<file path="src/rtl/ctrl_pkg.sv">
// Shared types and constants for the RV32I multi-cycle controller.
// Contents: FSM state enum, opcodes, ALU/WB select codes, control word.
package ctrl_pkg;

  typedef enum logic [2:0] {
    S_FETCH,
    S_DECODE,
    S_EXEC,
    S_MEM,
    S_WB,
    S_TRAP
  } state_t;

  localparam logic [6:0] OP_LUI    = 7'b0110111;
  localparam logic [6:0] OP_AUIPC  = 7'b0010111;
  localparam logic [6:0] OP_JAL    = 7'b1101111;
  localparam logic [6:0] OP_JALR   = 7'b1100111;
  localparam logic [6:0] OP_BRANCH = 7'b1100011;
  localparam logic [6:0] OP_LOAD   = 7'b0000011;
  localparam logic [6:0] OP_STORE  = 7'b0100011;
  localparam logic [6:0] OP_IMM    = 7'b0010011;
  localparam logic [6:0] OP_REG    = 7'b0110011;
  localparam logic [6:0] OP_FENCE  = 7'b0001111;
  localparam logic [6:0] OP_SYSTEM = 7'b1110011;

  localparam logic [3:0] ALU_ADD   = 4'd0;
  localparam logic [3:0] ALU_SUB   = 4'd1;
  localparam logic [3:0] ALU_SLL   = 4'd2;
  localparam logic [3:0] ALU_SLT   = 4'd3;
  localparam logic [3:0] ALU_SLTU  = 4'd4;
  localparam logic [3:0] ALU_XOR   = 4'd5;
  localparam logic [3:0] ALU_SRL   = 4'd6;
  localparam logic [3:0] ALU_SRA   = 4'd7;
  localparam logic [3:0] ALU_OR    = 4'd8;
  localparam logic [3:0] ALU_AND   = 4'd9;
  localparam logic [3:0] ALU_PASSB = 4'd10;

  localparam logic [1:0] WB_DMEM = 2'b00;
  localparam logic [1:0] WB_ALU  = 2'b01;
  localparam logic [1:0] WB_PC4  = 2'b10;

  localparam logic [31:0] NOP = 32'h0000_0013;

  typedef struct packed {
    logic       we;
    logic       asel;
    logic       bsel;
    logic       brun;
    logic [1:0] wbsel;
    logic [2:0] f3;
    logic [3:0] alu_sel;
    logic       branch;
    logic       jump;
    logic       mem;
    logic       store;
  } ctrl_t;

  localparam ctrl_t CTRL_IDLE = '{
    we: 1'b0, asel: 1'b0, bsel: 1'b0,
    brun: 1'b0, wbsel: WB_ALU, f3: 3'd0,
    alu_sel: ALU_ADD, branch: 1'b0,
    jump: 1'b0, mem: 1'b0, store: 1'b0
  };

  function automatic logic br_taken(
    input logic [2:0] f3,
    input logic       eq,
    input logic       lt
  );
    case (f3)
      3'b000:  return eq;
      3'b001:  return !eq;
      3'b100:  return lt;
      3'b101:  return !lt;
      3'b110:  return lt;
      3'b111:  return !lt;
      default: return 1'b0;
    endcase
  endfunction

endpackage

</file>
<file path="src/rtl/ctrl_decode.sv">
// Combinational RV32I decoder: opcode/funct3/funct7 -> control word.
// Ports: opcode, funct3, funct7 in; ctrl word and illegal flag out.
module ctrl_decode
  import ctrl_pkg::*;
(
  input  logic [6:0] opcode,
  input  logic [2:0] funct3,
  input  logic [6:0] funct7,
  output ctrl_t      ctrl,
  output logic       illegal
);

  function automatic logic [3:0] alu_of(
    input logic [2:0] f3,
    input logic       alt,
    input logic       sub_ok
  );
    case (f3)
      3'd0:    return (alt && sub_ok) ? ALU_SUB : ALU_ADD;
      3'd1:    return ALU_SLL;
      3'd2:    return ALU_SLT;
      3'd3:    return ALU_SLTU;
      3'd4:    return ALU_XOR;
      3'd5:    return alt ? ALU_SRA : ALU_SRL;
      3'd6:    return ALU_OR;
      default: return ALU_AND;
    endcase
  endfunction

  logic f7_ok;
  assign f7_ok = (funct7 == 7'h00) || (funct7 == 7'h20);

  always_comb begin
    ctrl      = CTRL_IDLE;
    ctrl.bsel = 1'b1;
    illegal   = 1'b0;
    unique case (1'b1)
      (opcode == OP_LUI): begin
        ctrl.we      = 1'b1;
        ctrl.alu_sel = ALU_PASSB;
      end
      (opcode == OP_AUIPC): begin
        ctrl.we   = 1'b1;
        ctrl.asel = 1'b1;
      end
      (opcode == OP_JAL): begin
        ctrl.we    = 1'b1;
        ctrl.asel  = 1'b1;
        ctrl.wbsel = WB_PC4;
        ctrl.jump  = 1'b1;
      end
      (opcode == OP_JALR): begin
        ctrl.we    = 1'b1;
        ctrl.wbsel = WB_PC4;
        ctrl.jump  = 1'b1;
      end
      (opcode == OP_BRANCH): begin
        ctrl.asel   = 1'b1;
        ctrl.branch = 1'b1;
        ctrl.f3     = funct3;
        ctrl.brun   = funct3[1];
      end
      (opcode == OP_LOAD): begin
        ctrl.we    = 1'b1;
        ctrl.wbsel = WB_DMEM;
        ctrl.f3    = funct3;
        ctrl.mem   = 1'b1;
      end
      (opcode == OP_STORE): begin
        ctrl.f3    = funct3;
        ctrl.mem   = 1'b1;
        ctrl.store = 1'b1;
      end
      (opcode == OP_IMM): begin
        ctrl.we      = 1'b1;
        ctrl.alu_sel = alu_of(funct3, funct7[5], 1'b0);
      end
      (opcode == OP_REG): begin
        ctrl.we      = f7_ok;
        ctrl.bsel    = 1'b0;
        ctrl.alu_sel = alu_of(funct3, funct7[5], 1'b1);
        illegal      = !f7_ok;
      end
      (opcode == OP_FENCE),
      (opcode == OP_SYSTEM): ;
      default: illegal = 1'b1;
    endcase
  end

endmodule

</file>
<file path="src/rtl/riscv_mc_ctrl.sv">
// Multi-cycle RV32I sequencer: owns PC/IR, memory handshakes, datapath selects.
// Ports: clk/rst, imem/dmem handshakes, pc/ir, branch flags, select lines,
// illegal; with CTRL_PERF_CNT_EN also cycle_cnt and instret_cnt.
module riscv_mc_ctrl
  import ctrl_pkg::*;
#(
  parameter logic [31:0] RESET_PC = 32'h0000_0000
) (
  input  logic        clk,
  input  logic        rst,
  input  logic        imem_ready,
  input  logic [31:0] imem_rdata,
  output logic        imem_req,
  output logic        dmem_req,
  input  logic        dmem_ready,
  output logic        dmem_we,
  output logic [31:0] pc,
  output logic [31:0] ir,
  input  logic [31:0] pc_next,
  input  logic        breq,
  input  logic        brlt,
  output logic        we_r,
  output logic        asel,
  output logic        bsel,
  output logic        brun,
  output logic        pcsel,
  output logic [1:0]  wbsel,
  output logic [2:0]  pl_c,
  output logic [3:0]  alu_sel,
  output logic        illegal
`ifdef CTRL_PERF_CNT_EN
  ,
  output logic [31:0] cycle_cnt,
  output logic [31:0] instret_cnt
`endif
);

  state_t      state_q, state_d;
  logic [31:0] pc_q, ir_q;
  ctrl_t       cw_q, dec_cw;
  logic        dec_ill;
  logic        taken_q, ill_q, br_now;

  ctrl_decode u_dec (
    .opcode  (ir_q[6:0]),
    .funct3  (ir_q[14:12]),
    .funct7  (ir_q[31:25]),
    .ctrl    (dec_cw),
    .illegal (dec_ill)
  );

  assign br_now = cw_q.branch &
                  br_taken(cw_q.f3, breq, brlt);

  always_ff @(posedge clk) begin
    if (rst) begin
      state_q <= S_FETCH;
      pc_q    <= RESET_PC;
      ir_q    <= NOP;
      cw_q    <= CTRL_IDLE;
      taken_q <= 1'b0;
      ill_q   <= 1'b0;
    end else begin
      state_q <= state_d;
      if (state_q == S_FETCH && imem_ready)
        ir_q <= imem_rdata;
      if (state_q == S_DECODE) begin
        cw_q  <= dec_cw;
        ill_q <= ill_q | dec_ill;
      end
      // Flags are only valid in EXEC; hold the outcome to WB.
      if (state_q == S_EXEC)
        taken_q <= br_now;
      if (state_q == S_WB)
        pc_q <= pc_next;
    end
  end

  always_comb begin
    state_d  = state_q;
    imem_req = 1'b0;
    dmem_req = 1'b0;
    dmem_we  = 1'b0;
    we_r     = 1'b0;
    asel     = 1'b0;
    bsel     = 1'b0;
    brun     = 1'b0;
    pcsel    = 1'b0;
    wbsel    = WB_ALU;
    pl_c     = 3'd0;
    alu_sel  = ALU_ADD;
    if (state_q == S_EXEC || state_q == S_MEM ||
        state_q == S_WB) begin
      asel    = cw_q.asel;
      bsel    = cw_q.bsel;
      brun    = cw_q.brun;
      wbsel   = cw_q.wbsel;
      pl_c    = cw_q.mem ? cw_q.f3 : 3'd0;
      alu_sel = cw_q.alu_sel;
      pcsel   = cw_q.jump | taken_q;
    end
    unique case (state_q)
      S_FETCH: begin
        imem_req = 1'b1;
        if (imem_ready) state_d = S_DECODE;
      end
      S_DECODE: begin
        state_d = dec_ill ? S_TRAP : S_EXEC;
      end
      S_EXEC: begin
        pcsel   = cw_q.jump | br_now;
        state_d = cw_q.mem ? S_MEM : S_WB;
      end
      S_MEM: begin
        dmem_req = 1'b1;
        dmem_we  = cw_q.store;
        if (dmem_ready) state_d = S_WB;
      end
      S_WB: begin
        we_r    = cw_q.we;
        state_d = S_FETCH;
      end
      S_TRAP: ;
      default: state_d = S_FETCH;
    endcase
  end

  assign pc      = pc_q;
  assign ir      = ir_q;
  assign illegal = ill_q;

`ifdef CTRL_PERF_CNT_EN
  always_ff @(posedge clk) begin
    if (rst) begin
      cycle_cnt   <= '0;
      instret_cnt <= '0;
    end else begin
      cycle_cnt <= cycle_cnt + 32'd1;
      if (state_q == S_WB)
        instret_cnt <= instret_cnt + 32'd1;
    end
  end
`endif

endmodule

</file>
<file path="config.mk">
export PLATFORM = ihp-sg13g2
export DESIGN_NAME = riscv_mc_ctrl
export DESIGN_NICKNAME = d
export VERILOG_FILES = /design/src/rtl/ctrl_pkg.sv /design/src/rtl/ctrl_decode.sv /design/src/rtl/riscv_mc_ctrl.sv
export SDC_FILE = /design/constraint.sdc
export NUM_CORES = 1
export LEC_CHECK = 0
export BUFFER_PORTS_ARGS = -buffer_cell sg13g2_buf_1
export CORE_MARGIN = 20
export CORE_UTILIZATION = 25
export CTS_CLUSTER_SIZE = 6
export DETAILED_ROUTE_END_ITERATION = 16
export HOLD_SLACK_MARGIN = 0.06
export PLACE_DENSITY = 0.51
export RECOVER_POWER = 50
export SYNTH_ARGS = -nofsm -noshare
export SYNTH_HDL_FRONTEND = slang
export SYNTH_HIERARCHICAL = 1
export SYNTH_SLANG_ARGS = --single-unit
</file>
<file path="constraint.sdc">
create_clock -name clk -period 1.5 [get_ports clk]
set_clock_uncertainty 0.15 [all_clocks]
set_input_delay 0.15 -clock clk [delete_from_list [all_inputs] [get_ports clk]]
set_output_delay 0.15 -clock clk [all_outputs]
set_load 0.01 [all_outputs]
</file>
==> metrics.md, run 1 <==
| Metric | Value |
|---|---|
| Status | `complete, but fails checks` |
| Violated checks | `fanout limit` |
| Max-fanout violation count | `1` |
| Post-DRT Antenna Nets | `0` |
| Critical path endpoint category | `primary output` |
| P_leak | `1273 nW` |
| Pwr per Cell Area | `708.8 nW/um2` |
| Top-area cell type share of the netlist area | `52.87%` |
| Worst EP arrival | `1.10 ns` |
| Crit start category | `flip-flop` |
| Final #Nets | `896` |
| Crit Path Category | `flip-flop to primary output` |
| DRT iter0 DRCs | `115` |
| CP required | `1.20 ns` |
| Synth top area cells | `dfrbpq_1, nand2_1, a21oi_1` |
| Maxcap violations | `0` |
| Dpl cells | `735` |
| Residual DRC count | `0` |
| Number of global-route vias before repair | `4319` |
| Hold Fails Final Rpt | `0` |
| Skew-Pair Late Insertion Delay | `0.30 ns` |
| Setup_tns | `0 ns` |
| Core area | `30960 um2` |
| Final period utilization | `93.60%` |
| TritonCTS clock tree | `built` |
| VDD IR-drop max | `9.500 mV` |
| Starting Density | `25.74%` |
| Via count | `3946` |
| N_diodes | `0` |
| Syn_area_per_cell | `16.64 um2` |
| WL final | `19530 um` |
| HP Class | `primary input to flip-flop` |
| Num Clock Sinks | `86` |
| Vias/cell | `4.731` |
| Synth Register Bits | `86` |
| GRT overflow | `0` |
| Yosys top cell by area | `dfrbpq_1` |
| Fmax | `712.2 MHz` |
| Die W | `218.5 um` |
| Post-DP HPWL | `15520 um` |
| Rel. slew slack | `90.86%` |
| Share of cells above drive strength 1 | `11.03%` |
| Mapped cell area | `7969 um2` |
| Largest net degree at the start of global routing | `17` |
| Area Growth Syn to Fin | `45.22%` |
| Die Ht | `218.5 um` |
| Slew Limit Fails | `0` |
| Commonest non-fill, non-tap cells in the layout | `buf_1, nand2_1, tiehi, dfrbpq_1, dlygate4sd3_1` |
| First-pass GRT wire length | `29640 um` |
| Routed len/inst | `23.41 um` |
| Pre-antenna DRT Iters | `4` |
| Clock Pin Slew Worst Setup and Hold Paths | `0.03 ns` |
| Yosys cell types | `31` |
| Die area | `47760 um2` |
| Seq/Total Area, Yosys | `52.87%` |
| CP max FO | `7` |
| Tapcell count | `0` |
| Max Buffers Root-to-Sink | `2` |
| Gp weighted congestion | `0.5833` |
| Count of final setup violators | `0` |
| Port bufs | `151` |
| Clock root cell | `buf_8` |
| CTS H-tree lvls | `4` |
| Initial antenna violation count | `0` |
| Fin cells | `834` |
| Gr usage total | `5.579%` |
| Ys Warns | `4` |
| Synth Instances | `479` |
| CTS Buf Count | `17` |
| Worst-Margin Slew | `0.2292 ns` |
| RSZ-0062 raised after global routing | `false` |
| DP Area | `9625 um2` |
| Floorplan row count | `46` |
| Final core utilization | `37.37%` |
| Power consumption | `8.202 mW` |
| I/O pin total | `152` |
| Post-route cell area | `11570 um2` |
| Final min period | `1.404 ns` |
| Most common cell after layout, fill and taps aside | `buf_1` |
synth_stat cells:
| library cell | n |
|---|---|
| nor4_2 | 1 |
| nor4_1 | 1 |
| a21oi_1 | 56 |
| and3_1 | 1 |
| nand2b_1 | 7 |
| and2_1 | 25 |
| buf_1 | 13 |
| a21oi_2 | 27 |
| nand3_1 | 6 |
| nand2_1 | 143 |
| nand4_1 | 2 |
| buf_16 | 4 |
| nand2_2 | 29 |
| or2_1 | 3 |
| nor2_1 | 11 |
| o21ai_1 | 12 |
| or4_1 | 1 |
| or3_1 | 2 |
| a21o_1 | 2 |
| buf_8 | 6 |
| nand3b_1 | 5 |
| a22oi_1 | 1 |
| dfrbpq_1 | 86 |
| nor2b_1 | 9 |
| inv_1 | 6 |
| xnor2_1 | 2 |
| a221oi_1 | 1 |
| nor3_1 | 6 |
| nor3_2 | 1 |
| buf_2 | 9 |
| tiehi | 1 |
metal layers:
metal	vias up	global-route usage, %	wire length [um]
Metal1	2251	-	-
Metal3	26	9.480	9312
Metal4	0	0	139
Metal2	1669	13.22	10080
Metal5	-	0	0
final cells by class:
type	count	area, um2
Timing Repair Buffer	275	2660
Sequential cell	86	4217
Tie cell	86	624.2
Multi-Input combinational cell	354	3235
Inverter	6	32.66
Clock inverter	10	54.43
Clock buffer	17	749.3
Fill cell	2005	19390
per-stage QoR:
step | hold WS, ns | setup slack (ns)
5_1_grt | 0.08433 | 0.008926
3_3_place_gp | 0.1332 | 0.1655
3_5_place_dp | 0.1305 | 0.1351
2_1_floorplan | 0.09918 | 0.1951
4_1_cts | 0.06199 | 0.02024
6_report | 0.08523 | 0.09600
flip-flops by register name (all words and copies together), names as in the netlist:
| signal | flops |
|---|---|
| cw_q | 17 |
| illegal | 1 |
| ir | 32 |
| pc | 32 |
| state_q | 3 |
| taken_q | 1 |
worst paths after layout:
check / start / endpoint / slack [ns] / cells after the start
setup / recovery: state_q[2] / pcsel / 0.1 / 5
setup reg to reg: ir[4] / state_q[0] / 0.14 / 7
hold reg to reg: illegal / illegal / 0.14 / 2
hold / removal: breq / taken_q / 0.09 / 5
critical path, stage by stage, from the launching register on:
cell and delay [ns]:
dfrbpq_1 0.23, nand2b_1 0.13, nor2_1 0.09, nand4_1 0.18, nand3_1 0.08, buf_2 0.10
cells by family (layout without fill, tap and decap cells):
family	Yosys count	after routing	synth area share [%]
AND/OR/NAND/NOR	253	253	26.71
XOR/XNOR	2	2	0.3643
AO/OA/AOI/OAI	99	99	13.30
flip-flops	86	86	52.87
other	1	86	0.09108
buffers and inverters	38	308	6.671
what timing repair did:
item | CTS | global route
resized for setup | 2 | 5
setup endpoints to repair | 11 | 14
setup buffers | 3 | 1
hold endpoints to repair | 68 | 0
hold buffers | 68 | 0
power breakdown:
| group | internal, mW | switching, mW |
|---|---|---|
| combinational | 0.817 | 1.16 |
| clock | 1.62 | 0.753 |
| sequential | 3.66 | 0.196 |
| total | 6.10 | 2.11 |
(Power assumes the default switching activity.)
==> inputs of run 2 (changes only) <==
--- a/config.mk
+++ b/config.mk
@@ -7,13 +7,12 @@
 export LEC_CHECK = 0
 export BUFFER_PORTS_ARGS = -buffer_cell sg13g2_buf_1
 export CORE_MARGIN = 20
-export CORE_UTILIZATION = 25
+export CORE_UTILIZATION = 52
 export CTS_CLUSTER_SIZE = 6
 export DETAILED_ROUTE_END_ITERATION = 16
 export HOLD_SLACK_MARGIN = 0.06
-export PLACE_DENSITY = 0.51
+export PLACE_DENSITY = 0.89
 export RECOVER_POWER = 50
 export SYNTH_ARGS = -nofsm -noshare
 export SYNTH_HDL_FRONTEND = slang
-export SYNTH_HIERARCHICAL = 1
 export SYNTH_SLANG_ARGS = --single-unit
==> metrics.md, run 2 <==
| Metric | Value |
|---|---|
| Residual DRC count | `0 (unchanged)` |
| RSZ-0062 raised after global routing | `true` |
| Initial antenna violation count | `0 (unchanged)` |
| Port bufs | `151 (unchanged)` |
| Top cells by count, synth | `nand2_1, dfrbpq_1, a21oi_1` |
| Pre-antenna DRT Iters | `4 (unchanged)` |
| Clock Pin Slew Worst Setup and Hold Paths | `0.04 ns (about the same)` |
| Max Buffers Root-to-Sink | `2 (unchanged)` |
| Critical Path Source | `state_q[1]` |
| Post-synthesis mux area share | `0% (unchanged)` |
| TritonCTS clock tree | `built` |
| Crit path max-delay cell type | `dfrbpq_2` |
| CTS Buf Count | `17 (unchanged)` |
| Gr usage total | `10.81% (+5.2 points)` |
| Clock root cell | `buf_4` |
| CP max stage delay | `0.23 ns (about the same)` |
| Largest family of logic cells by synthesized area | `simple AND/OR/NAND/NOR gates` |
| Floorplan row count | `31 (-33%)` |
| Most common cell on crit path | `and2_1` |
| Share of cells above drive strength 1 | `5.769% (-5.3 points)` |
| Status | `complete, but fails checks` |
| Number of global-route vias before repair | `4478 (+3.7%)` |
| Gp weighted congestion | `0.5801 (-0.55%)` |
| Final period utilization | `95.28% (+1.7 points)` |
| Maxcap violations | `0 (unchanged)` |
| Max-fanout violation count | `1 (unchanged)` |
| Count of final setup violators | `0 (unchanged)` |
| Core area | `14120 um2 (-54%)` |
| CP endpoint | `we_r` |
| Synth Register Bits | `85 (-1.2%)` |
| Area Growth Syn to Fin | `45.00%` |
| Yosys cell types | `31 (unchanged)` |
| Final core utilization | `78.02% (+41 points)` |
| Critical path endpoint category | `primary output` |
| GR Layer Usage Metal4 | `0.3692% (+0.37 points)` |
| Top FF cell, synth | `dfrbpq_1` |
| Metal3 Use GR | `13.97% (+4.5 points)` |
| DRT iter0 DRCs | `310 (+170%)` |
| Fillers | `606 (-70%)` |
| Die area | `25880 um2 (-46%)` |
| Final #Nets | `893 (-0.33%)` |
| HP Class | `primary input to flip-flop` |
| Largest net degree at the start of global routing | `17 (unchanged)` |
| Top-area cell type share of the netlist area | `54.82% (+1.9 points)` |
| Final min period | `1.429 ns (+0.02518 ns)` |
| Post-DRT Antenna Nets | `0 (unchanged)` |
| Yosys top cell by area | `dfrbpq_1` |
| Synth top area cells | `dfrbpq_1, nand2_1, a21oi_1` |
| Post-DP HPWL | `14470 um (-6.8%)` |
| Most common cell after layout, fill and taps aside | `buf_1` |
| Synth Instances | `471 (-1.7%)` |
| First-pass GRT wire length | `31640 um (+6.8%)` |
| WL final | `20650 um (+5.7%)` |
| Path depth of the worst reg2reg path | `6 (-1)` |
| CP required | `1.20 ns (about the same)` |
| Seq/Total Area, Yosys | `54.82% (+1.9 points)` |
| Crit start category | `flip-flop` |
| Pwr per Cell Area | `691.8 nW/um2 (-2.4%)` |
| Die W | `160.9 um (-26%)` |
| Num Clock Sinks | `85 (-1.2%)` |
| Syn_area_per_cell | `16.13 um2 (-3.0%)` |
| Vias/cell | `5.469 (+16%)` |
| Reg-to-Reg Start | `state_q[2]` |
| Ys Warns | `1 (-3)` |
| CTS H-tree lvls | `4 (unchanged)` |
| Rel. slew slack | `88.27% (-2.6 points)` |
| Die Ht | `160.9 um (-26%)` |
| Count leader, synth | `nand2_1` |
| Fmax | `699.7 MHz (-1.8%)` |
| FF-to-FF setup slack | `0.12 ns (-0.02 ns)` |
| Slew Limit Fails | `0 (unchanged)` |
| Mapped cell area | `7597 um2 (-4.7%)` |
| Post-route cell area | `11020 um2 (-4.8%)` |
| Post-synthesis compound-gate area fraction | `13.73% (+0.43 points)` |
| Busiest grt layer | `Metal2` |
| Critical-path cell list | `nor2_2, and2_1, and2_1, buf_1` |
| Hold Fails Final Rpt | `0 (unchanged)` |
| Tapcell count | `0 (unchanged)` |
| Starting Density | `53.81% (+28 points)` |
| Commonest non-fill, non-tap cells in the layout | `buf_1, nand2_1, tiehi, dfrbpq_1, a21oi_1` |
| Metal2 GRT Util | `31.08% (+18 points)` |
| VDD IR-drop max | `10.69 mV (+13%)` |
| Worst-Margin Slew | `0.2940 ns (+0.06476 ns)` |
| DP Area | `9295 um2 (-3.4%)` |
| N_diodes | `0 (unchanged)` |
| Routed len/inst | `24.82 um (+6.0%)` |
| GRT overflow | `0 (unchanged)` |
| I/O pin total | `152 (unchanged)` |
| Simple-gate share of the synthesized area | `25.44% (-1.3 points)` |
| Violated checks | `fanout limit` |
| Skew-Pair Late Insertion Delay | `0.33 ns (+0.03 ns)` |
| Worst EP arrival | `1.13 ns (+0.03 ns)` |
| P_leak | `267.4 nW (-79%)` |
| Post-synthesis xor/xnor area fraction | `0% (-0.36 points)` |
| Reg2reg end | `ir[31]` |
| Via count | `4550 (+15%)` |
| Crit Path Category | `flip-flop to primary output` |
| CP max FO | `8 (+1)` |
[run 2: area by class of cell]
type | count | area, um2 | share of cell area (%)
tie | 85 | 616.9 | 5.600
clock inverter | 11 | 59.88 | 0.5436
inverter | 8 | 48.99 | 0.4447
sequential | 85 | 4169 | 37.85
timing repair buffer | 283 | 2740 | 24.87
multi-input combinational | 343 | 2988 | 27.13
clock buffer | 17 | 391.9 | 3.558
[run 2: cells by family after synthesis]
family / count (synthesis)
AO/OA/AOI/OAI: 108
buffers and inverters: 42
flip-flops: 85
other: 1
AND/OR/NAND/NOR: 235
[run 2: repair_timing]
item | 4_1_cts | 5_1_grt
gates resized for setup | 5 | 10
setup buffers | 3 | 8
setup endpoints to repair | 12 | 20
hold endpoints to repair | 66 | 0
pin swaps | 2 | 2
hold buffers | 68 | 0
[run 2: worst min path at each step]
| stage | cells past startpoint | endpoint | slack, ns | start |
|---|---|---|---|---|
| after detailed placement | 2 | illegal | 0.14 | illegal |
| after floorplan | 2 | ir[10] | 0.11 | imem_rdata[10] |
| after CTS | 6 | taken_q | 0.09 | brlt |
| after global placement | 2 | pc[7] | 0.13 | pc[7] |
| final | 6 | taken_q | 0.1 | brlt |
| after global routing | 6 | taken_q | 0.10 | brlt |
[run 2: critical path: cells and delay by family (launching register included)]
kind / cells / cell delay, ns
simple gates: 3 / 0.48
flops: 1 / 0.23
buf+inv: 1 / 0.10
[run 2: layer usage]
| metal | routed length, um | vias to the layer above |
|---|---|---|
| Metal2 | 11630 | 2086 |
| Metal5 | 3 | - |
| Metal1 | - | 2258 |
| Metal4 | 1326 | 2 |
| Metal3 | 7685 | 204 |
[run 2: stage by stage]
stage / setup TNS [ns] / worst slack (ns) / cells / hold slack (ns) / total power, mW
final: 0 / 0.07081 / 832 / 0.09898 / 7.620
after global routing: -0.01625 / -0.01054 / 832 / 0.1034 / 7.980
after CTS: 0 / 0.01392 / 824 / 0.08631 / 7.441
after detailed placement: 0 / 0.1474 / 725 / 0.1363 / 5.882
after global placement: 0 / 0.2367 / 725 / 0.1336 / 5.771
after floorplan: 0 / 0.3707 / 555 / 0.1058 / 5.320
[run 2: power breakdown]
part           total (mW)  switching, mW  internal (mW)
logic                2.26           1.35          0.911
clock network        1.43          0.602          0.826
registers            3.94          0.232           3.70
total                7.62           2.18           5.44
==> inputs of run 3 (changes only) <==
--- a/config.mk
+++ b/config.mk
@@ -11,8 +11,9 @@
 export CTS_CLUSTER_SIZE = 6
 export DETAILED_ROUTE_END_ITERATION = 16
 export HOLD_SLACK_MARGIN = 0.06
-export PLACE_DENSITY = 0.89
+export PLACE_DENSITY = 0.92
 export RECOVER_POWER = 50
 export SYNTH_ARGS = -nofsm -noshare
 export SYNTH_HDL_FRONTEND = slang
+export SYNTH_HIERARCHICAL = 1
 export SYNTH_SLANG_ARGS = --single-unit
==> metrics.md, run 3 (same netlist as run 1, synthesis figures left out) <==
| Metric | Value |
|---|---|
| Status | `complete, but fails checks` |
| Violated checks | `fanout limit` |
| Final period utilization | `94.81% (-0.47 points)` |
| Largest net degree at the start of global routing | `17 (unchanged)` |
| Critical path endpoint category | `flip-flop` |
| Post-DP HPWL | `14580 um (+0.75%)` |
| Metal2 WL | `11100 um (-4.5%)` |
| Die area | `26830 um2 (+3.7%)` |
| Register area | `4217 um2 (+1.1%)` |
| Final #Nets | `891 (-0.22%)` |
| I/O pin total | `152 (unchanged)` |
| Skew-Pair Late Insertion Delay | `0.34 ns (about the same)` |
| Metal4 WL | `1122 um (-15%)` |
| Pwr per Cell Area | `651.7 nW/um2 (-5.8%)` |
| Post-DRT Antenna Nets | `0 (unchanged)` |
| Via count | `4453 (-2.1%)` |
| Final min period | `1.422 ns (-0.007027 ns)` |
| Most common cell after layout, fill and taps aside | `buf_1` |
| Starting Density | `53.40% (-0.41 points)` |
| TritonCTS clock tree | `built` |
| Rel. slew slack | `90.24% (+2.0 points)` |
| Clock Pin Slew Worst Setup and Hold Paths | `0.04 ns (about the same)` |
| Initial antenna violation count | `0 (unchanged)` |
| CTS Buf Count | `17 (unchanged)` |
| Floorplan row count | `32 (+3.2%)` |
| Buf/Inv on CP | `2 (+1)` |
| Worst-Margin Slew | `0.2448 ns (-0.04920 ns)` |
| CP max FO | `8 (unchanged)` |
| Metal3 WL | `8312 um (+8.2%)` |
| GRT overflow | `0 (unchanged)` |
| Port bufs | `151 (unchanged)` |
| Tapcell count | `0 (unchanged)` |
| Highest layer used for signal routing | `Metal5` |
| Clock root cell | `buf_4` |
| Setup_tns | `0 ns (unchanged)` |
| Crit Path Category | `flip-flop to flip-flop` |
| CTS H-tree lvls | `4 (unchanged)` |
| Delay-heaviest family, CP | `buffers and inverters` |
| FF-to-FF setup slack | `0.08 ns (-0.04 ns)` |
| Share of cells above drive strength 1 | `10.98% (+5.2 points)` |
| WL final | `20560 um (-0.45%)` |
| Critical-path cell list | `buf_1, nor3_2, and2_2, nand2_2, dlygate4sd3_1, a21oi_2` |
| Multi-input logic area | `3235 um2 (+8.3%)` |
| Die Ht | `163.8 um (+1.8%)` |
| Core area | `14920 um2 (+5.7%)` |
| P_leak | `320.6 nW (+20%)` |
| Routed len/inst | `24.79 um (about the same)` |
| Worst EP arrival | `1.49 ns (+0.36 ns)` |
| Count of final setup violators | `0 (unchanged)` |
| Fillers | `597 (-1.5%)` |
| First-pass GRT wire length | `30790 um (-2.7%)` |
| RSZ-0062 raised after global routing | `false` |
| Slew Limit Fails | `0 (unchanged)` |
| Die W | `163.8 um (+1.8%)` |
| DRT iter0 DRCs | `284 (-8.4%)` |
| Crit path max-delay cell type | `dlygate4sd3_1` |
| Maxcap violations | `0 (unchanged)` |
| Num Clock Sinks | `86 (+1.2%)` |
| Max-fanout violation count | `1 (unchanged)` |
| Gp weighted congestion | `0.5670 (-2.3%)` |
| Residual DRC count | `0 (unchanged)` |
| Commonest non-fill, non-tap cells in the layout | `buf_1, nand2_1, tiehi, dfrbpq_1, dlygate4sd3_1` |
| Max Buffers Root-to-Sink | `2 (unchanged)` |
| N_diodes | `0 (unchanged)` |
| Power consumption | `7.288 mW (-4.4%)` |
| VDD IR-drop max | `16.72 mV (+56%)` |
| Number of global-route vias before repair | `4380 (-2.2%)` |
| CP max stage delay | `0.38 ns (+0.15 ns)` |
| Area Growth Syn to Fin | `40.35%` |
| Fmax | `703.2 MHz (+0.49%)` |
| Vias/cell | `5.372 (-1.8%)` |
| Crit start category | `flip-flop` |
| Pre-antenna DRT Iters | `4 (unchanged)` |
| Hold Fails Final Rpt | `0 (unchanged)` |
| Gr usage total | `10.31% (-0.50 points)` |
| HP Class | `flip-flop to flip-flop` |
| CP required | `1.56 ns (+0.36 ns)` |
## run 3: changes by cell type in the layout (fill, tap and decap cells not counted), sizes merged, moves of 9 or more
| cell | delta |
|---|---|
| a22oi | -9 |
| buf | -15 |
| nand2 | +26 |
| nor2 | -14 |
## run 3: through the flow
stage	setup WS [ns]	cell area (um2)	hold slack, ns	std cells	utilization, %
after global placement	0.2207	9558	0.1298	731	64.06
after global routing	0.001570	11180	0.1634	829	74.95
after CTS	0.003389	11170	0.1416	829	74.83
after detailed placement	0.1002	9558	0.1312	731	64.06
after floorplan	0.1951	8586	0.09918	564	-
final	0.07784	11180	0.1387	829	74.95
## run 3: power by group
group	total, mW	internal [mW]	switching, mW
registers	3.86	3.66	0.203
logic	2.00	0.798	1.20
clock network	1.43	0.824	0.602
total	7.29	5.28	2.01
## run 3: worst paths after layout
check,to,start,depth (start not counted)
hold / removal,illegal,illegal,2
hold reg to reg,illegal,illegal,2
setup / recovery,ir[6],state_q[1],6
setup reg to reg,ir[6],state_q[1],6
## run 3: per-layer routing
metal	global-route usage, %	vias up
Metal2	28.69	2017
Metal5	0	-
Metal1	-	2235
Metal4	0.1886	2
Metal3	14.14	199
## run 3: what timing repair did
action / in CTS / in global routing
gates resized for setup: 3 / 8
setup buffers: 1 / 0
hold buffers: 70 / 0
pin swaps: 0 / 0
setup endpoints to repair: 13 / 16
hold endpoints to repair: 72 / 0
## run 3: cell type report
| cell class | count | area share [%] |
|---|---|---|
| inverters | 6 | 0.2920 |
| multi-input cells | 354 | 28.93 |
| tie cells | 86 | 5.581 |
| flip-flops and latches | 86 | 37.70 |
| repair buffers | 270 | 23.51 |
| clock inverters | 10 | 0.4867 |
| clock buffers | 17 | 3.504 |
## run 3: worst register-to-register path, stage by stage, from the launching register on
cell and delay (ns):
dfrbpq_1 0.20, buf_1 0.14, nor3_2 0.12, and2_2 0.19, nand2_2 0.06, dlygate4sd3_1 0.38, a21oi_2 0.05
